File: src/rtl/nv_clk_gate_ctrl_if.sv
// Requester handshake bundle for the clock-gate controller: level req, registered ack.
interface nv_clk_gate_ctrl_if #(
    parameter int NUM_REQ = 4
);
    logic [NUM_REQ-1:0] req;
    logic [NUM_REQ-1:0] ack;

    modport master (output req, input ack);
    modport slave  (input req, output ack);
endinterface

File: src/rtl/nv_clk_gate_ctrl.sv
// Idle-driven clk_en controller for one clock-gating cell, with idle hysteresis,
// wake settle latency, 4-phase requester acks and a saturating gate-event counter.
module nv_clk_gate_ctrl #(
    parameter int NUM_REQ  = 4,
    parameter int HYST_W   = 8,
    parameter int WAKE_LAT = 2,
    parameter int CNT_W    = 16
) (
    input  logic              clk,
    input  logic              reset,
    nv_clk_gate_ctrl_if.slave bus,
    input  logic              cfg_gate_en,
    input  logic              cfg_force_on,
    input  logic [HYST_W-1:0] cfg_idle_hyst,
    output logic              clk_en,
    output logic              gated,
    output logic [CNT_W-1:0]  gate_cnt,
    input  logic              gate_cnt_clr
);

    // One down-counter serves both HYST and WAKE, so it must fit the wider of the two loads.
    localparam int WL_W = ($clog2(WAKE_LAT) > 0) ? $clog2(WAKE_LAT) : 1;
    localparam int CW   = (HYST_W > WL_W) ? HYST_W : WL_W;
    localparam logic [CW-1:0] WAKE_LOAD = CW'(WAKE_LAT - 1);

    typedef enum logic [1:0] {
        ON   = 2'd0,
        HYST = 2'd1,
        OFF  = 2'd2,
        WAKE = 2'd3
    } state_t;

    state_t             state, state_nxt;
    logic [CW-1:0]      cnt, cnt_nxt;
    logic               idle, wake;
    logic [NUM_REQ-1:0] ack_nxt;
    logic               gate_inc;

    assign idle = ~|bus.req & cfg_gate_en & ~cfg_force_on;
    assign wake = ~idle;

    always_ff @(posedge clk or posedge reset) begin
        if (reset) begin
            state    <= ON;
            cnt      <= '0;
            bus.ack  <= '0;
            gate_cnt <= '0;
        end else begin
            state   <= state_nxt;
            cnt     <= cnt_nxt;
            bus.ack <= ack_nxt;
            if (gate_cnt_clr)
                gate_cnt <= '0;
            else if (gate_inc && (gate_cnt != '1))
                gate_cnt <= gate_cnt + CNT_W'(1);
        end
    end

    always_comb begin
        state_nxt = state;
        cnt_nxt   = cnt;
        case (state)
            ON: begin
                if (idle) begin
                    if (cfg_idle_hyst == '0) begin
                        state_nxt = OFF;
                    end else begin
                        state_nxt = HYST;
                        cnt_nxt   = CW'(cfg_idle_hyst - HYST_W'(1));
                    end
                end
            end
            HYST: begin
                if (wake)
                    state_nxt = ON;
                else if (cnt == '0)
                    state_nxt = OFF;
                else
                    cnt_nxt = cnt - CW'(1);
            end
            OFF: begin
                if (wake) begin
                    state_nxt = WAKE;
                    cnt_nxt   = WAKE_LOAD;
                end
            end
            WAKE: begin
                // Settle always runs to completion, even if every request drops meanwhile.
                if (cnt == '0)
                    state_nxt = ON;
                else
                    cnt_nxt = cnt - CW'(1);
            end
            default: state_nxt = ON;
        endcase
    end

    always_comb begin
        clk_en   = (state != OFF);
        gated    = (state == OFF);
        ack_nxt  = bus.req & {NUM_REQ{(state == ON) || (state == HYST)}};
        gate_inc = (state_nxt == OFF) && (state != OFF);
    end

endmodule

File: src/flat_wrapper.sv
// flat-port wrapper written by rule: the top's interface ports become plain ports
module nv_clk_gate_ctrl_flat 
#(
    parameter int NUM_REQ  = 4,
    parameter int HYST_W   = 8,
    parameter int WAKE_LAT = 2,
    parameter int CNT_W    = 16
)
  (clk, reset, cfg_gate_en, cfg_force_on, cfg_idle_hyst, clk_en, gated, gate_cnt, gate_cnt_clr, bus_req, bus_ack);
  nv_clk_gate_ctrl_if #(.NUM_REQ(NUM_REQ)) bus_i ();
  input  logic clk;
  input  logic reset;
  input  logic cfg_gate_en;
  input  logic cfg_force_on;
  input  logic [HYST_W-1:0] cfg_idle_hyst;
  output logic clk_en;
  output logic gated;
  output logic [CNT_W-1:0] gate_cnt;
  input  logic gate_cnt_clr;
  input wire logic [$bits(bus_i.req)-1:0] bus_req;
  output wire logic [$bits(bus_i.ack)-1:0] bus_ack;
  assign bus_i.req = bus_req;
  assign bus_ack = bus_i.ack;
  nv_clk_gate_ctrl #(.NUM_REQ(NUM_REQ), .HYST_W(HYST_W), .WAKE_LAT(WAKE_LAT), .CNT_W(CNT_W)) u_core (.clk(clk), .reset(reset), .bus(bus_i), .cfg_gate_en(cfg_gate_en), .cfg_force_on(cfg_force_on), .cfg_idle_hyst(cfg_idle_hyst), .clk_en(clk_en), .gated(gated), .gate_cnt(gate_cnt), .gate_cnt_clr(gate_cnt_clr));
endmodule
File: config.mk
export PLATFORM = ihp-sg13g2
export DESIGN_NAME = nv_clk_gate_ctrl_flat
export DESIGN_NICKNAME = d
export VERILOG_FILES = /design/src/rtl/nv_clk_gate_ctrl_if.sv /design/src/rtl/nv_clk_gate_ctrl.sv /design/src/flat_wrapper.sv
export SDC_FILE = /design/constraint.sdc
export NUM_CORES = 1
export LEC_CHECK = 0
export BUFFER_PORTS_ARGS = -buffer_cell sg13g2_buf_2
export CAP_MARGIN = 20
export CORE_MARGIN = 30
export CORE_UTILIZATION = 45
export DETAILED_ROUTE_END_ITERATION = 12
export MAX_ROUTING_LAYER = Metal4
export PLACE_DENSITY = 0.67
export SYNTH_ARGS = -nofsm -noshare
export SYNTH_HDL_FRONTEND = slang
export SYNTH_SLANG_ARGS = --single-unit
export TNS_END_PERCENT = 5
File: constraint.sdc
create_clock -name clk -period 3.4 [get_ports clk]
set_input_delay 0.51 -clock clk [delete_from_list [all_inputs] [get_ports clk]]
set_output_delay 0.51 -clock clk [all_outputs]
set_load 0.01 [all_outputs]
==> out/results.ini, run 1 <==
[final_layout]
final_cells = 279
nets = 296
area_growth_pct = 13.8
insertedDiodeCount = 0
drive_above_1_share = 0.186
finalCoreUtilization = 0.523
filler_cell_count_in_the_final_layout = 456
final_design_area_no_fill_um2 = 3970
seqCellArea_um2 = 1470
multi_input_gate_area_in_the_final_layout_um2 = 1810

[sta]
fin_tns_setup_ns = 0
skew_ns = 0.00298
final_period_minus_worst_setup_slack_ns = 1.88
setup_viol = 0
fmaxAchievable_mhz = 532
timing.final.max_slew_violations = 0
period_share = 0.552
worst_slack_ns = 1.52
grt_setup_unrepaired = false
slew_headroom = 0.852
pins_over_their_fanout_limit = 0
worstMarginPinSlew_ns = 0.370
finalHoldViolations = 0

[die]
die-area_um2 = 21900
die_w_um = 148
core-area_um2 = 7600
io-pin-count = 39
fp-row-count = 23
tapcell.inserted = 0
initial_utilization = 0.459
die_y_um = 148

[synth]
post_synthesis_area_per_instance_um2 = 15.4
netlist_area_um2 = 3490
postSynth.topFlopCell = dfrbpq_1
yosysMostFrequentCell = dfrbpq_1
seq_area_frac_synth = 0.421
synthesis.instances = 226
syn-num-nets = 243
synth_common_cells = 30 x dfrbpq_1, 18 x inv_1, 18 x nand3_1, 17 x nor2_1, 13 x a21o_1
synth.top_cells.by_area = dfrbpq_1 42%, a21o_1 4.7%, mux2_1 4.7%
post-synth-top-area-fraction = 0.421
synth-warning-count = 1
ys_seq_elements = 30
post_synth_num_cell_types = 32
synth_top_cell_by_area = dfrbpq_1

[setup_path]
timing.critical_path.to_type = flip-flop
worstPathArrival_ns = 1.97
worstSetupStartpointType = input pin
critPathKind = input pin to flip-flop
path_max_fanout = 8
cp.required_ns = 3.49

[drt]
detail_route.iter0.violations = 123
drc_errors = 0
vias_per_cell = 6.25
detail_route.wirelength_um = 6940
dr_total_vias = 1743
detailedRoute.firstPassIterationCount = 4
detail-route-antenna-nets = 0
routed_wire_length_per_instance_um = 24.9

[global_routing]
grt_pass1_wl_um = 10800
grt_antenna_before_repair = 0
grt-ovfl-total = 0
grt_pass1_vias = 1785
grt_max_degree = 9
globalRouteTotalUtil = 0.0609

[power_and_ir_drop]
power.switching_w = 0.000127
power.switching_fraction = 0.168
max-vdd-ir-drop_uv = 1030
power.clock.fraction = 0.237
power.share.sequential = 0.687
p_leak_nw = 241
power.combinational.fraction = 0.077
powerDensity_nw_per_um2 = 191
p_int_w = 0.000631

[clock_tree]
clk_buf_depth = 2
cts-htree-levels = 3
clkLatencyLatePin_ns = 0.22
tritoncts = done
clkSlewWorstSetupHoldPaths_ns = 0.04
cts_resizes = 0
clock_sinks = 30
root_driver = buf_4
numCtsBuffers = 9
number_of_hold_repair_buffers_added_at_the_cts_stage = 0
post-cts-setup-buffers = 0

[worst_hold_path]
hp-class = flip-flop to flip-flop

[place]
number_of_buffers_added_on_ports = 38
placedInstanceArea_um2 = 3830
dpl_worst_slack_ns = 1.31
dp_hpwl_um = 5530
number_of_placed_instances_taps_included = 268
routability_congestion_estimate = 0.681

[run]
maxCapViolCount = 0

[status]
outcome = complete, no violations

[critical path, cell delays in order]
cell and delay [ns]:
buf_2 0.08, nor4_2 0.29, nand3_1 0.24, a221oi_1 0.24, buf_1 0.19, buf_1 0.20
nand3_1 0.12, a21oi_1 0.09
[registers in the layout (all words and copies together), names as in the netlist]
name / flops
u_core.bus.ack: 4
u_core.gate_cnt: 16
u_core.state: 2
u_core.cnt: 8
[layer usage]
metal	wire length [µm]	track usage	up-vias	part of all wire
Metal3	3300	0.0748	20	0.48
Metal4	93	0	0	0.013
Metal1	-	-	939	-
Metal5	0	-	-	0
Metal2	3550	0.104	784	0.51
[metrics by stage]
stage                     power, W  hold WS, ns
after floorplan           0.000559        0.291
final                     0.000758        0.310
after global routing      0.000786        0.336
after CTS                 0.000765        0.313
after global placement    0.000583        0.301
after detailed placement  0.000584        0.303
[area by class of cell]
| cell class | instances | share of cell area |
|---|---|---|
| clock inverter | 2 | 0.00274 |
| multi-input combinational | 168 | 0.457 |
| timing repair buffer | 52 | 0.112 |
| clock buffer | 9 | 0.0329 |
| sequential | 30 | 0.370 |
| inverter | 18 | 0.0247 |
[cells by family after synthesis]
family | Yosys count | synth area share
flops | 30 | 0.421
buf+inv | 28 | 0.0588
compound gates | 48 | 0.152
mux | 9 | 0.0468
xor+xnor | 5 | 0.0208
simple gates | 106 | 0.301
[final timing paths]
path                             startpoint            endpoint  slack [ns]  cells after the start
max reg2reg                 u_core.state[0]  u_core.gate_cnt[3]        1.63                      8
min                         u_core.state[1]   u_core.bus.ack[3]        0.31                      1
min reg2reg                 u_core.state[1]   u_core.bus.ack[3]        0.31                      1
max in group asynchronous             reset   u_core.bus.ack[0]        2.00                      6
max                        cfg_idle_hyst[0]  u_core.gate_cnt[3]        1.52                      8
min in group asynchronous             reset  u_core.gate_cnt[3]        0.60                      2
[power groups by stage]
stage,clock network [W],logic (W),registers [W]
after CTS,0.000186,0.0000583,0.000521
after detailed placement,0,0.0000583,0.000525
after global placement,0,0.0000569,0.000526
final,0.000180,0.0000581,0.000521
after global routing,0.000198,0.0000641,0.000523
after floorplan,0,0.0000393,0.000520
[layout by cell type, fill, tap and decap left out, drive strengths merged]
master  instances
buf            61
dfrbpq         30
inv            20
nand3          18
nor2           17
a21o           13
nor2b          12
o21ai          11
a21oi          11
mux2            9
nand2           8
a22oi           8
nand4           8
and2            7
nor3            6
and3            6
a221oi          5
and4            5
or2             4
or4             4
nand3b          4
xnor2           4
nor4            4
nand2b          2
or3             1
xor2            1
Power figures use the tool's default switching activity.
==> inputs of run 2 (changes only) <==
- ABC_AREA: default -> 1
- PLACE_DENSITY: 0.67 -> 0.68
- clock period: 3.4 -> 1.95 ns (I/O delays scaled with it)
==> out/results.ini, run 2 <==
[synth]
post-synth-top-area-fraction = 0.473  ; +0.0522
netlist_area_um2 = 3100  ; -11%
synth.top_cells.by_area = dfrbpq_1 47%, nand2_1 11%, nor2_1 5.8%
post_synthesis_area_per_instance_um2 = 13.6  ; -12%
synthesis.instances = 228  ; +0.88%
synth_common_cells = 48 x nand2_1, 31 x inv_1, 30 x dfrbpq_1, 25 x nor2_1, 19 x nand3_1
seq_area_frac_synth = 0.473  ; +0.0522
postSynth.topFlopCell = dfrbpq_1
ys_seq_elements = 30  ; unchanged
synth_top_cell_by_area = dfrbpq_1
syn-num-nets = 245  ; +0.82%
synth-warning-count = 1  ; unchanged
post_synth_num_cell_types = 22  ; -31%
yosysMostFrequentCell = nand2_1

[setup_path]
critical_path.cell_chain = nand2_2 > nor3_2 > nand4_1 > nor3_2 > nand4_1 > nor3_2 > nand3_1 > nand2_2 > nand2_2 > buf_4 > nand2_1 > nand2_1
worstPathArrival_ns = 1.91  ; -0.06 ns
critPathKind = flip-flop to flip-flop
critical_path_startpoint = u_core.gate_cnt[0]
timing.critical_path.to_type = flip-flop
critical-path-max-stage-delay_ns = 0.24  ; -0.05 ns
cp.required_ns = 2.05  ; -1.44 ns
worstSetupStartpointType = flip-flop
path_max_fanout = 8  ; unchanged
critical_path_buf_inv_count = 1  ; -2
timing.critical_path.max_delay_family = simple AND/OR/NAND/NOR gates
cp_slowest_cell = dfrbpq_1
critical_path.reg2reg.startpoint = u_core.gate_cnt[0]

[global_routing]
grt_antenna_before_repair = 0  ; unchanged
grt-ovfl-total = 0  ; unchanged
grt_max_degree = 9  ; unchanged
grt_pass1_wl_um = 9420  ; -13%
grt_pass1_vias = 1499  ; -16%
globalRouteTotalUtil = 0.0590  ; -0.00195

[sta]
pins_over_their_fanout_limit = 0  ; unchanged
fmaxAchievable_mhz = 554
skew_ns = 0.00375  ; +0.000762 ns
timing.final.max_slew_violations = 0  ; unchanged
grt_setup_unrepaired = true
worst_slack_ns = 0.144  ; -1.38 ns
slew_headroom = 0.908  ; +0.0560
setup_viol = 0  ; unchanged
final_period_minus_worst_setup_slack_ns = 1.81
worstMarginPinSlew_ns = 0.230  ; -0.140 ns
period_share = 0.926
finalHoldViolations = 0  ; unchanged

[final_layout]
regMostFlops = u_core.gate_cnt
area_growth_pct = 18.2
layout_commonest_cell = nand2_1
largest_registers = u_core.gate_cnt x16, u_core.cnt x8, u_core.bus.ack x4
nets = 305  ; +3.0%
filler_cell_count_in_the_final_layout = 368  ; -19%
multi_input_gate_area_in_the_final_layout_um2 = 1420  ; -22%
finalCoreUtilization = 0.560  ; +0.0374
largest_register_ff_count = 16  ; unchanged
insertedDiodeCount = 0  ; unchanged
drive_above_1_share = 0.191  ; +0.00459
seqCellArea_um2 = 1470  ; unchanged
final_design_area_no_fill_um2 = 3670  ; -7.5%
most_frequent_cells_in_the_layout = 48 x nand2_1, 39 x buf_2, 33 x inv_1, 30 x dfrbpq_1, 25 x nor2_1

[run]
maxCapViolCount = 0  ; unchanged

[clock_tree]
clkLatencyLatePin_ns = 0.22  ; about the same
clock_sinks = 30  ; unchanged
clkSlewWorstSetupHoldPaths_ns = 0.04  ; about the same
tritoncts = done
clk_buf_depth = 2  ; unchanged
numCtsBuffers = 9  ; unchanged
cts-htree-levels = 3  ; unchanged
root_driver = buf_4

[drt]
dr_total_vias = 1592  ; -8.7%
detailedRoute.firstPassIterationCount = 4  ; unchanged
detail_route.iter0.violations = 82  ; -33%
detail-route-antenna-nets = 0  ; unchanged
drc_errors = 0  ; unchanged
routed_wire_length_per_instance_um = 21.4  ; -14%
detail_route.wirelength_um = 6160  ; -11%
vias_per_cell = 5.53  ; -12%

[power_and_ir_drop]
max-vdd-ir-drop_uv = 4750  ; +360%
p_leak_nw = 197  ; -18%
powerDensity_nw_per_um2 = 446  ; +130%

[die]
die_y_um = 143  ; -3.4%
io-pin-count = 39  ; unchanged
core-area_um2 = 6550  ; -14%
fp-row-count = 21  ; -8.7%
die_w_um = 143  ; -3.4%
tapcell.inserted = 0  ; unchanged
initial_utilization = 0.474  ; +0.0143
die-area_um2 = 20500  ; -6.6%

[place]
number_of_buffers_added_on_ports = 38  ; unchanged
dp_hpwl_um = 4960  ; -10%
routability_congestion_estimate = 0.617  ; -9.3%
dpl_worst_slack_ns = 0.157  ; -1.15 ns
placedInstanceArea_um2 = 3510  ; -8.4%

[worst_hold_path]
hp-class = input pin to flip-flop
holdCritStartpoint = bus_req[0]

[status]
outcome = complete, no violations

run 2: routing by layer:
metal / wire, µm / global-route usage
Metal2: 3540 / 0.117
Metal3: 2520 / 0.0599
Metal4: 94 / 0
Metal5: 0 / -
run 2: what timing repair did:
| action | 4_1_cts | 5_1_grt |
|---|---|---|
| hold buffers | 0 | 0 |
| endpoints found under the hold margin | 0 | 0 |
| endpoints found under the setup margin | 0 | 13 |
| resized for setup | 0 | 1 |
| setup buffers | 0 | 3 |
run 2: through the flow:
| step | setup TNS, ns | std cells | power, W | hold slack (ns) |
|---|---|---|---|---|
| detailed placement | 0 | 274 | 0.00133 | 0.304 |
| global route | -0.00753 | 288 | 0.00171 | 0.215 |
| finish | 0 | 288 | 0.00164 | 0.230 |
| CTS | 0 | 285 | 0.00165 | 0.221 |
| global placement | 0 | 274 | 0.00133 | 0.301 |
| floorplan | 0 | 228 | 0.00123 | 0.276 |
run 2: logic make-up after synthesis:
| kind of cell | Yosys count | share of synthesized area |
|---|---|---|
| compound gates | 24 | 0.0730 |
| xor+xnor | 4 | 0.0187 |
| buf+inv | 36 | 0.0690 |
| flops | 30 | 0.473 |
| mux | 1 | 0.00584 |
| simple gates | 133 | 0.360 |
run 2: worst register-to-register path, stage by stage (launching register included):
cell and delay (ns):
dfrbpq_1 0.24, nand2_2 0.09, nor3_2 0.13, nand4_1 0.21
nor3_2 0.16, nand4_1 0.18, nor3_2 0.13, nand3_1 0.14
nand2_2 0.08, nand2_2 0.12, buf_4 0.13, nand2_1 0.04
nand2_1 0.05
run 2: area by class of cell:
type	instances	area share
sequential	30	0.400
multi-input combinational	162	0.387
timing repair buffer	54	0.128
inverter	31	0.0460
clock buffer	9	0.0356
clock inverter	2	0.00297
run 2: path summary, 6_finish.rpt:
| path | slack [ns] | cells past startpoint | end |
|---|---|---|---|
| setup / recovery | 0.14 | 12 | u_core.gate_cnt[7] |
| hold / removal | 0.23 | 2 | u_core.bus.ack[0] |
| setup reg to reg | 0.14 | 12 | u_core.gate_cnt[7] |
| hold reg to reg | 0.32 | 1 | u_core.bus.ack[1] |
| max in group asynchronous | 1.13 | 4 | u_core.cnt[2] |
| min in group asynchronous | 0.31 | 2 | u_core.gate_cnt[3] |
run 2: where the power goes:
part | internal, W | total, W | switching (W)
clock network | 0.000171 | 0.000313 | 0.000142
logic | 0.000123 | 0.000301 | 0.000177
registers | 0.000973 | 0.00102 | 0.0000495
total | 0.00127 | 0.00164 | 0.000369
==> inputs of run 3 (changes only) <==
==> constraint.sdc (replaced) <==
create_clock -name clk -period 1.95 [get_ports clk]
set_input_delay 0.39 -clock clk [delete_from_list [all_inputs] [get_ports clk]]
set_output_delay 0.39 -clock clk [all_outputs]
set_load 0.01 [all_outputs]
==> out/results.ini, run 3 (synthesis results as in run 2) <==
[die]
io-pin-count = 39  ; unchanged
tapcell.inserted = 0  ; unchanged
die_y_um = 143  ; unchanged
die_w_um = 143  ; unchanged
fp-row-count = 21  ; unchanged
die-area_um2 = 20500  ; unchanged
initial_utilization = 0.474  ; unchanged
core-area_um2 = 6550  ; unchanged

[clock_tree]
clock_sinks = 30  ; unchanged
number_of_hold_repair_buffers_added_at_the_cts_stage = 0  ; unchanged
numCtsBuffers = 9  ; unchanged
clkSlewWorstSetupHoldPaths_ns = 0.04  ; about the same
cts-htree-levels = 3  ; unchanged
clk_buf_depth = 2  ; unchanged
tritoncts = done
root_driver = buf_4
clkLatencyLatePin_ns = 0.22  ; about the same

[worst_hold_path]
hp-class = flip-flop to flip-flop
holdCritStartpoint = u_core.gate_cnt[15]

[final_layout]
insertedDiodeCount = 0  ; unchanged
final_cells = 287  ; -0.35%
largest_register_ff_count = 16  ; unchanged
most_frequent_cells_in_the_layout = 48 x nand2_1, 39 x buf_2, 33 x inv_1, 28 x dfrbpq_1, 25 x nor2_1
largest_registers = u_core.gate_cnt x16, u_core.cnt x8, u_core.bus.ack x4
regMostFlops = u_core.gate_cnt
nets = 304  ; -0.33%
layout_commonest_cell = nand2_1
final_design_area_no_fill_um2 = 3670  ; about the same
drive_above_1_share = 0.199  ; +0.00763
area_growth_pct = 18.1  ; about the same

[place]
placedInstanceArea_um2 = 3500  ; -0.21%
number_of_placed_instances_taps_included = 273  ; -0.36%
number_of_buffers_added_on_ports = 38  ; unchanged
dp_hpwl_um = 4980  ; +0.33%
routability_congestion_estimate = 0.615  ; -0.39%

[sta]
slew_headroom = 0.909  ; +0.00103
pins_over_their_fanout_limit = 0  ; unchanged
timing.final.max_slew_violations = 0  ; unchanged
worstMarginPinSlew_ns = 0.227  ; -0.00259 ns
fmaxAchievable_mhz = 571  ; +3.0%
grt_setup_unrepaired = true
finalHoldViolations = 0  ; unchanged
skew_ns = 0.00302  ; -0.000723 ns
period_share = 0.899  ; -0.0273
setup_viol = 0  ; unchanged
final_period_minus_worst_setup_slack_ns = 1.75  ; -0.0533 ns

[setup_path]
cp.required_ns = 2.06  ; about the same
worstSetupStartpointType = flip-flop
worstPathArrival_ns = 1.86  ; -0.05 ns
timing.critical_path.to_type = flip-flop
path_max_fanout = 8  ; unchanged
critPathKind = flip-flop to flip-flop
critical_path_startpoint = u_core.gate_cnt[1]
critical_path.reg2reg.startpoint = u_core.gate_cnt[1]

[drt]
detail_route.wirelength_um = 6200  ; +0.78%
detail_route.iter0.violations = 86  ; +4.9%
detail-route-antenna-nets = 0  ; unchanged
dr_total_vias = 1592  ; unchanged
detailedRoute.firstPassIterationCount = 4  ; unchanged
routed_wire_length_per_instance_um = 21.6  ; +1.1%
vias_per_cell = 5.55  ; +0.35%
drc_errors = 0  ; unchanged

[power_and_ir_drop]
p_leak_nw = 193  ; -1.8%
p_int_w = 0.00127  ; -0.15%
power.combinational.fraction = 0.178  ; -0.006
powerDensity_nw_per_um2 = 447  ; +0.17%
max-vdd-ir-drop_uv = 4010  ; -15%
power.switching_fraction = 0.227  ; +0.00177
power.clock.fraction = 0.191  ; about the same
power.share.sequential = 0.631  ; +0.006
power.switching_w = 0.000372  ; +0.86%

[global_routing]
grt-ovfl-total = 0  ; unchanged
grt_antenna_before_repair = 0  ; unchanged
grt_pass1_vias = 1559  ; +4.0%
grt_pass1_wl_um = 9490  ; +0.76%
grt_max_degree = 9  ; unchanged
globalRouteTotalUtil = 0.0599  ; +0.000894

[run]
maxCapViolCount = 0  ; unchanged

[status]
outcome = complete, no violations

[run 3: changes by cell type in the layout (fill, tap and decap cells not counted)]
cell / previous run / this run
dfrbpq_2: 0 / 2
buf_1: 14 / 13
dfrbpq_1: 30 / 28
[run 3: final timing paths]
kind	to	slack [ns]	cells after the start
max reg2reg	u_core.gate_cnt[7]	0.20	12
min in group asynchronous	u_core.bus.ack[3]	0.44	2
min	u_core.gate_cnt[15]	0.31	2
max in group asynchronous	u_core.cnt[6]	1.04	4
min reg2reg	u_core.gate_cnt[15]	0.31	2
max	u_core.gate_cnt[7]	0.20	12
[run 3: worst max-delay path, stage by stage (launching register included)]
cell and delay (ns):
dfrbpq_1 0.23, nand2_2 0.09, nor3_2 0.12, nand4_1 0.19, nor3_2 0.17, nand4_1 0.17, nor3_2 0.13, nand3_1 0.13
nand2_2 0.07, nand2_2 0.11, buf_4 0.13, nand2_1 0.04, nand2_1 0.04
[run 3: routing by layer]
| layer | GRT usage | wire [µm] | vias up |
|---|---|---|---|
| Metal2 | 0.116 | 3610 | 697 |
| Metal1 | - | - | 879 |
| Metal3 | 0.0629 | 2530 | 16 |
| Metal4 | 0 | 66 | 0 |
| Metal5 | - | 0 | - |
[run 3: what timing repair did]
item / 4_1_cts / 5_1_grt
setup endpoints to repair: 0 / 12
setup buffers: 0 / 3
resized for setup: 0 / 3
[run 3: final cells by class]
cell class / instances / area (µm²)
Clock inverter: 2 / 10.9
Timing Repair Buffer: 53 / 463
Inverter: 31 / 169
Sequential cell: 30 / 1470
Clock buffer: 9 / 131
Multi-Input combinational cell: 162 / 1420
Fill cell: 390 / 2890
[run 3: power groups by stage]
stage	Sequential [W]	Combinational (W)	Clock [W]
after floorplan	0.00102	0.000210	0
after global placement	0.00104	0.000289	0
after detailed placement	0.00104	0.000294	0
after CTS	0.00103	0.000292	0.000323
after global routing	0.00104	0.000326	0.000348
final	0.00103	0.000292	0.000313
[run 3: per-stage QoR]
stage / setup slack [ns] / hold WS, ns / total power, W / setup TNS (ns) / utilization
floorplan: 0.322 / 0.276 / 0.00123 / 0 / -
global placement: 0.245 / 0.299 / 0.00133 / 0 / 0.534
detailed placement: 0.179 / 0.305 / 0.00133 / 0 / 0.534
CTS: 0.179 / 0.312 / 0.00165 / 0 / 0.555
global route: -0.0131 / 0.300 / 0.00172 / -0.0280 / 0.560
finish: 0.198 / 0.312 / 0.00164 / 0 / 0.560
